File: src/rtl/dmem_bram_ctrl.sv
// Data-memory controller: valid/ready request port in front of a synchronous BRAM,
// with byte-lane write enables and load extension. Optional misaligned-access trap: define DMEM_MISALIGN_TRAP_EN.
//
// state     | meaning
// S_IDLE    | ready for a request; BRAM driven combinationally in the accept cycle
// S_RD_WAIT | load in flight, counting down the BRAM read latency
// S_RESP    | response pending; rsp_valid pulses on the following cycle
module dmem_bram_ctrl #(
    parameter int  DEPTH_WORDS = 32,
    parameter int  RD_LATENCY  = 1,
    localparam int ADDR_W      = $clog2(DEPTH_WORDS)
) (
    input  logic              i_clk,
    input  logic              i_rst_n,
    input  logic              i_req_valid,
    output logic              o_req_ready,
    input  logic              i_req_we,
    input  logic [31:0]       i_req_addr,
    input  logic [31:0]       i_req_wdata,
    input  logic [1:0]        i_req_size,
    input  logic              i_req_unsigned,
    output logic              o_rsp_valid,
    output logic [31:0]       o_rsp_rdata,
    output logic              o_rsp_err,
    output logic              o_bram_en,
    output logic [3:0]        o_bram_we,
    output logic [ADDR_W-1:0] o_bram_addr,
    output logic [31:0]       o_bram_din,
    input  logic [31:0]       i_bram_dout
);

    localparam logic [1:0] S_IDLE    = 2'd0;
    localparam logic [1:0] S_RD_WAIT = 2'd1;
    localparam logic [1:0] S_RESP    = 2'd2;

    localparam logic [1:0] SZ_BYTE = 2'b00;
    localparam logic [1:0] SZ_HALF = 2'b01;
    localparam logic [1:0] SZ_WORD = 2'b10;
    localparam logic [1:0] SZ_RSVD = 2'b11;

    localparam logic [32:0] C_ADDR_LIMIT = 33'(DEPTH_WORDS) << 2;
    localparam logic [1:0]  C_CNT_INIT   = 2'(RD_LATENCY - 1);

    logic [1:0]  r_state;
    logic [1:0]  r_cnt;
    logic [1:0]  r_off;
    logic [1:0]  r_size;
    logic        r_unsigned;
    logic [31:0] r_pend_rdata;
    logic        r_pend_err;
    logic        r_rsp_valid;
    logic [31:0] r_rsp_rdata;
    logic        r_rsp_err;

    logic        w_accept;
    logic        w_misalign;
    logic        w_err;
    logic [1:0]  w_off;
    logic [3:0]  w_we_mask;
    logic [31:0] w_din;
    logic [31:0] w_rd_shift;
    logic [31:0] w_rd_data;

    assign o_req_ready = (r_state == S_IDLE) && i_rst_n;
    assign w_accept    = i_req_valid && o_req_ready;

`ifdef DMEM_MISALIGN_TRAP_EN
    assign w_misalign = ((i_req_size == SZ_HALF) && i_req_addr[0]) ||
                        ((i_req_size == SZ_WORD) && (i_req_addr[1:0] != 2'b00));
`else
    assign w_misalign = 1'b0;
`endif

    // 33-bit compare so the full 32-bit address space is range-checked without wrap
    assign w_err = (i_req_size == SZ_RSVD) || ({1'b0, i_req_addr} >= C_ADDR_LIMIT) || w_misalign;

    // Misaligned halves fall back to lane addr[1]; misaligned words to the aligned-down word
    always_comb begin
        w_off     = 2'b00;
        w_we_mask = 4'b0000;
        w_din     = i_req_wdata;
        case (i_req_size)
            SZ_BYTE: begin
                w_off     = i_req_addr[1:0];
                w_we_mask = 4'b0001 << i_req_addr[1:0];
                w_din     = {4{i_req_wdata[7:0]}};
            end
            SZ_HALF: begin
                w_off     = {i_req_addr[1], 1'b0};
                w_we_mask = 4'b0011 << {i_req_addr[1], 1'b0};
                w_din     = {2{i_req_wdata[15:0]}};
            end
            SZ_WORD: begin
                w_we_mask = 4'b1111;
            end
            default: ;
        endcase
    end

    assign o_bram_en   = w_accept && !w_err;
    assign o_bram_we   = (o_bram_en && i_req_we) ? w_we_mask : 4'b0000;
    assign o_bram_addr = i_req_addr[ADDR_W+1:2];
    assign o_bram_din  = w_din;

    assign w_rd_shift = i_bram_dout >> {r_off, 3'b000};

    always_comb begin
        w_rd_data = w_rd_shift;
        case (r_size)
            SZ_BYTE: w_rd_data = r_unsigned ? {24'h000000, w_rd_shift[7:0]}
                                            : {{24{w_rd_shift[7]}}, w_rd_shift[7:0]};
            SZ_HALF: w_rd_data = r_unsigned ? {16'h0000, w_rd_shift[15:0]}
                                            : {{16{w_rd_shift[15]}}, w_rd_shift[15:0]};
            default: w_rd_data = w_rd_shift;
        endcase
    end

    always_ff @(posedge i_clk or negedge i_rst_n) begin
        if (!i_rst_n) begin
            r_state      <= S_IDLE;
            r_cnt        <= 2'd0;
            r_off        <= 2'd0;
            r_size       <= 2'd0;
            r_unsigned   <= 1'b0;
            r_pend_rdata <= 32'd0;
            r_pend_err   <= 1'b0;
        end else begin
            case (r_state)
                S_IDLE: begin
                    if (w_accept) begin
                        if (w_err || i_req_we) begin
                            r_pend_rdata <= 32'd0;
                            r_pend_err   <= w_err;
                            r_state      <= S_RESP;
                        end else begin
                            r_off      <= w_off;
                            r_size     <= i_req_size;
                            r_unsigned <= i_req_unsigned;
                            r_cnt      <= C_CNT_INIT;
                            r_state    <= S_RD_WAIT;
                        end
                    end
                end
                S_RD_WAIT: begin
                    if (r_cnt == 2'd0) begin
                        r_pend_rdata <= w_rd_data;
                        r_pend_err   <= 1'b0;
                        r_state      <= S_RESP;
                    end else begin
                        r_cnt <= r_cnt - 2'd1;
                    end
                end
                S_RESP:  r_state <= S_IDLE;
                default: r_state <= S_IDLE;
            endcase
        end
    end

    // Response registers update only when a response is issued, so data/err hold between pulses
    always_ff @(posedge i_clk or negedge i_rst_n) begin
        if (!i_rst_n) begin
            r_rsp_valid <= 1'b0;
            r_rsp_rdata <= 32'd0;
            r_rsp_err   <= 1'b0;
        end else begin
            r_rsp_valid <= (r_state == S_RESP);
            if (r_state == S_RESP) begin
                r_rsp_rdata <= r_pend_rdata;
                r_rsp_err   <= r_pend_err;
            end
        end
    end

    assign o_rsp_valid = r_rsp_valid;
    assign o_rsp_rdata = r_rsp_rdata;
    assign o_rsp_err   = r_rsp_err;

endmodule

File: config.mk
export PLATFORM = ihp-sg13g2
export DESIGN_NAME = dmem_bram_ctrl
export DESIGN_NICKNAME = d
export VERILOG_FILES = /design/src/rtl/dmem_bram_ctrl.sv
export SDC_FILE = /design/constraint.sdc
export NUM_CORES = 1
export LEC_CHECK = 0
export ABC_AREA = 1
export BUFFER_PORTS_ARGS = -buffer_cell sg13g2_buf_2
export CORE_MARGIN = 24
export CORE_UTILIZATION = 37
export DETAILED_ROUTE_END_ITERATION = 7
export GPL_TIMING_DRIVEN = 0
export HOLD_SLACK_MARGIN = 0.1
export PLACE_DENSITY = 0.6
export SLEW_MARGIN = 30
export SYNTH_ARGS = -nofsm -noshare
export SYNTH_HDL_FRONTEND = slang
export SYNTH_SLANG_ARGS = --single-unit
File: constraint.sdc
create_clock -name i_clk -period 1.24 [get_ports i_clk]
set_clock_uncertainty 0.05 [all_clocks]
set_input_delay 0.062 -clock i_clk [delete_from_list [all_inputs] [get_ports i_clk]]
set_output_delay 0.062 -clock i_clk [all_outputs]
set_load 0.02 [all_outputs]
==> results.cfg <==
[routing]
ant_nets = 0
firstDrtPassIters = 4
num_vias = 4819
wl_per_cell_um = 29.1
via_per_inst = 5.55
drt_iter0_drc = 225
finalWirelength_um = 25200
drc_errors = 0

[timing]
setup_ws_ps = -163
rsz0062_at_grt = yes
max_freq_mhz = 713
fin_setup_tns_ps = -2650
tightestPinTransition_ps = 327
finalCriticalPeriod_ps = 1400
drv_fanout = 1
setup_violations = 37
fin_crit_sh = 1.13
relSlewSlack = 0.870
maxSlewViolCount = 0
finalHoldViolCount = 0

[power_and_ir_drop]
switching_share = 0.202
p_per_area_mw_per_mm2 = 655
sequentialPowerShare = 0.489
p_sw_uw = 1650
vdd_drop_max_uv = 12700
internal-power_uw = 6480
p_leak_uw = 0.712
p_comb_frac = 0.172
pwr-share-clk = 0.339

[logic_synthesis]
avgSynthCellArea_um2 = 14.8
yosysWarnings = 1
synth_seq_area_share = 0.442
synthDistinctLibCells = 26
ys_ff_latch = 76
syn-num-nets = 671
synth_cells = 568
synth.cell_area_mm2 = 0.00842

[floorplanning]
start_util = 0.379
taps = 0
coreArea_mm2 = 0.0222
io_pins = 180
std_cell_rows = 39
fp.dieH_um = 199
die_width_um = 199
dieArea_mm2 = 0.0396

[worst_setup_path]
path_buf_inv = 9
cp_data_required_time_ps = 1360
arrival_ps = 1520
end_kind = register
cp_max_fo = 7
crit_top_cell = buf_1
start_kind = register
slowest_stage = dfrbpq_2
cp_cell_sequence = inv_8 > nand2_2 > buf_1 > buf_1 > buf_1 > buf_1 > buf_1 > buf_1 > buf_1 > buf_1 > nand2_1 > nand2_1 > nor2b_2 > nor2_2 > nor2_2 > nor2_2
critical_path.startpoint = r_off[0]
critPathMaxStageDelay_ps = 230
critPathKind = register to register
r2r_start = r_off[0]
crit_family = buffers and inverters

[place]
pre_cts_ws_ps = -576
gp_congestion = 0.683
dp_hpwl_um = 20200
port-buffer-count = 174

[hold_path]
hold_class = input pin to register
hp-start = i_bram_dout[25]

[global_route]
grt_max_degree = 17
grt_remaining_overflow = 0
grt_pass1_vias = 5111
antenna_found_initial = 0
grt_pass1_wl_um = 36800
grtUsageTotal = 0.0841

[finish]
antennaDiodeCount = 0
nNetsFinal = 969
fillCellCount = 1250
drive_gt1_frac = 0.415
fin_util = 0.558
layout_common_cells = buf_2 (188), buf_1 (85), dfrbpq_1 (73)
final_common_cell = buf_2
area_delta_synth_final_pct = 47.3

[clocking]
cts_buffers = 17
clkTransAtPathRegs_ps = 30
tritoncts = built
cts_max_path_buffers = 2
cts-htree-levels = 4
insertion_delay_ps = 300
cts_sinks = 76
root_buffer = buf_8

[run_status]
violations = fanout limit, setup timing
status = finished, violations left

[run]
maxCapViolCount = 0
[area by class of cell]
cell class                      count  area (um2)  share of cell area
Clock buffer                       17         749              0.0604
Clock inverter                      4        21.8             0.00175
Timing Repair Buffer              283        3020               0.243
Inverter                           32         201              0.0162
Sequential cell                    76        3730               0.301
Multi-Input combinational cell    410        4100               0.331
Buffer                             46         586              0.0472
[metrics by stage]
step / area, um2 / hold slack, ps / instances / total power, uW
finish: 12400 / 121 / 868 / 8130
global route: 12400 / 101 / 868 / 8440
CTS: 11900 / 107 / 857 / 8100
global placement: 10000 / 180 / 742 / 5150
floorplan: 8420 / 109 / 568 / 4620
detailed placement: 10300 / 184 / 785 / 5220
[logic make-up (layout without fill, tap and decap cells)]
family | count (synthesis) | after routing | synth area share
compound gates | 94 | 94 | 0.101
simple gates | 275 | 275 | 0.275
buf+inv | 82 | 382 | 0.0935
flops | 76 | 76 | 0.442
mux | 41 | 41 | 0.0883
[sequential cells by signal, summed over array words and instances, names as in the netlist]
| signal | flops |
|---|---|
| o_rsp_rdata | 32 |
| r_pend_rdata | 32 |
| r_cnt | 2 |
| r_off | 2 |
| r_size | 2 |
| r_state | 2 |
| o_rsp_err | 1 |
| o_rsp_valid | 1 |
| r_pend_err | 1 |
| r_unsigned | 1 |
[path summary, 6_finish.rpt]
check | endpoint | slack (ps) | cells past startpoint
setup / recovery | r_pend_rdata[23] | -160 | 16
hold / removal | r_pend_rdata[25] | 120 | 7
setup reg to reg | r_pend_rdata[23] | -160 | 16
hold reg to reg | r_pend_rdata[6] | 240 | 2
max in group asynchronous | o_rsp_rdata[25] | 140 | 5
min in group asynchronous | r_pend_rdata[21] | 180 | 2
[repair_timing]
| action | 4_1_cts | 5_1_grt |
|---|---|---|
| endpoints found under the setup margin | 65 | 77 |
| gates resized for setup | 83 | 62 |
| setup buffers | 48 | 14 |
| hold endpoints to repair | 8 | 4 |
| pin swaps | 26 | 12 |
| hold buffers | 7 | 2 |
[metal layers]
layer   GRT usage  wire length [um]
Metal2      0.199             12700
Metal3      0.140             11700
Metal4    0.00361               817
Metal5          0                 0
[worst min-delay path, delay by kind of cell]
kind | cells | cell delay [ps]
simple gates | 6 | 290
buf+inv | 1 | 60
[synthesized netlist by cell type]
library cell,n,area (um2)
inv_2,1,7.26
buf_8,12,283
nor2_1,50,363
dlygate4sd2_1,1,14.5
inv_8,1,18.1
and3_1,1,12.7
nand2_1,107,777
nand3b_1,1,12.7
inv_4,1,10.9
nor2_2,47,512
nand2_2,4,43.5
or2_1,1,9.07
dfrbpq_1,76,3720
inv_1,29,158
and2_1,2,18.1
nand3_1,37,336
a21oi_1,57,517
nand2b_1,7,63.5
buf_1,25,181
buf_4,1,14.5
mux2_1,41,744
nor3_1,2,18.1
nor2b_2,2,25.4
o21ai_1,37,336
buf_2,11,99.8
nor2b_1,14,127
[power by group through the flow]
| stage | clock network [uW] | logic, uW | registers [uW] |
|---|---|---|---|
| after floorplan | 0 | 513 | 4110 |
| after global placement | 0 | 1170 | 3990 |
| after detailed placement | 0 | 1220 | 4000 |
| after CTS | 2790 | 1330 | 3980 |
| after global routing | 2920 | 1520 | 4010 |
| final | 2760 | 1400 | 3970 |
(Power assumes the default switching activity.)
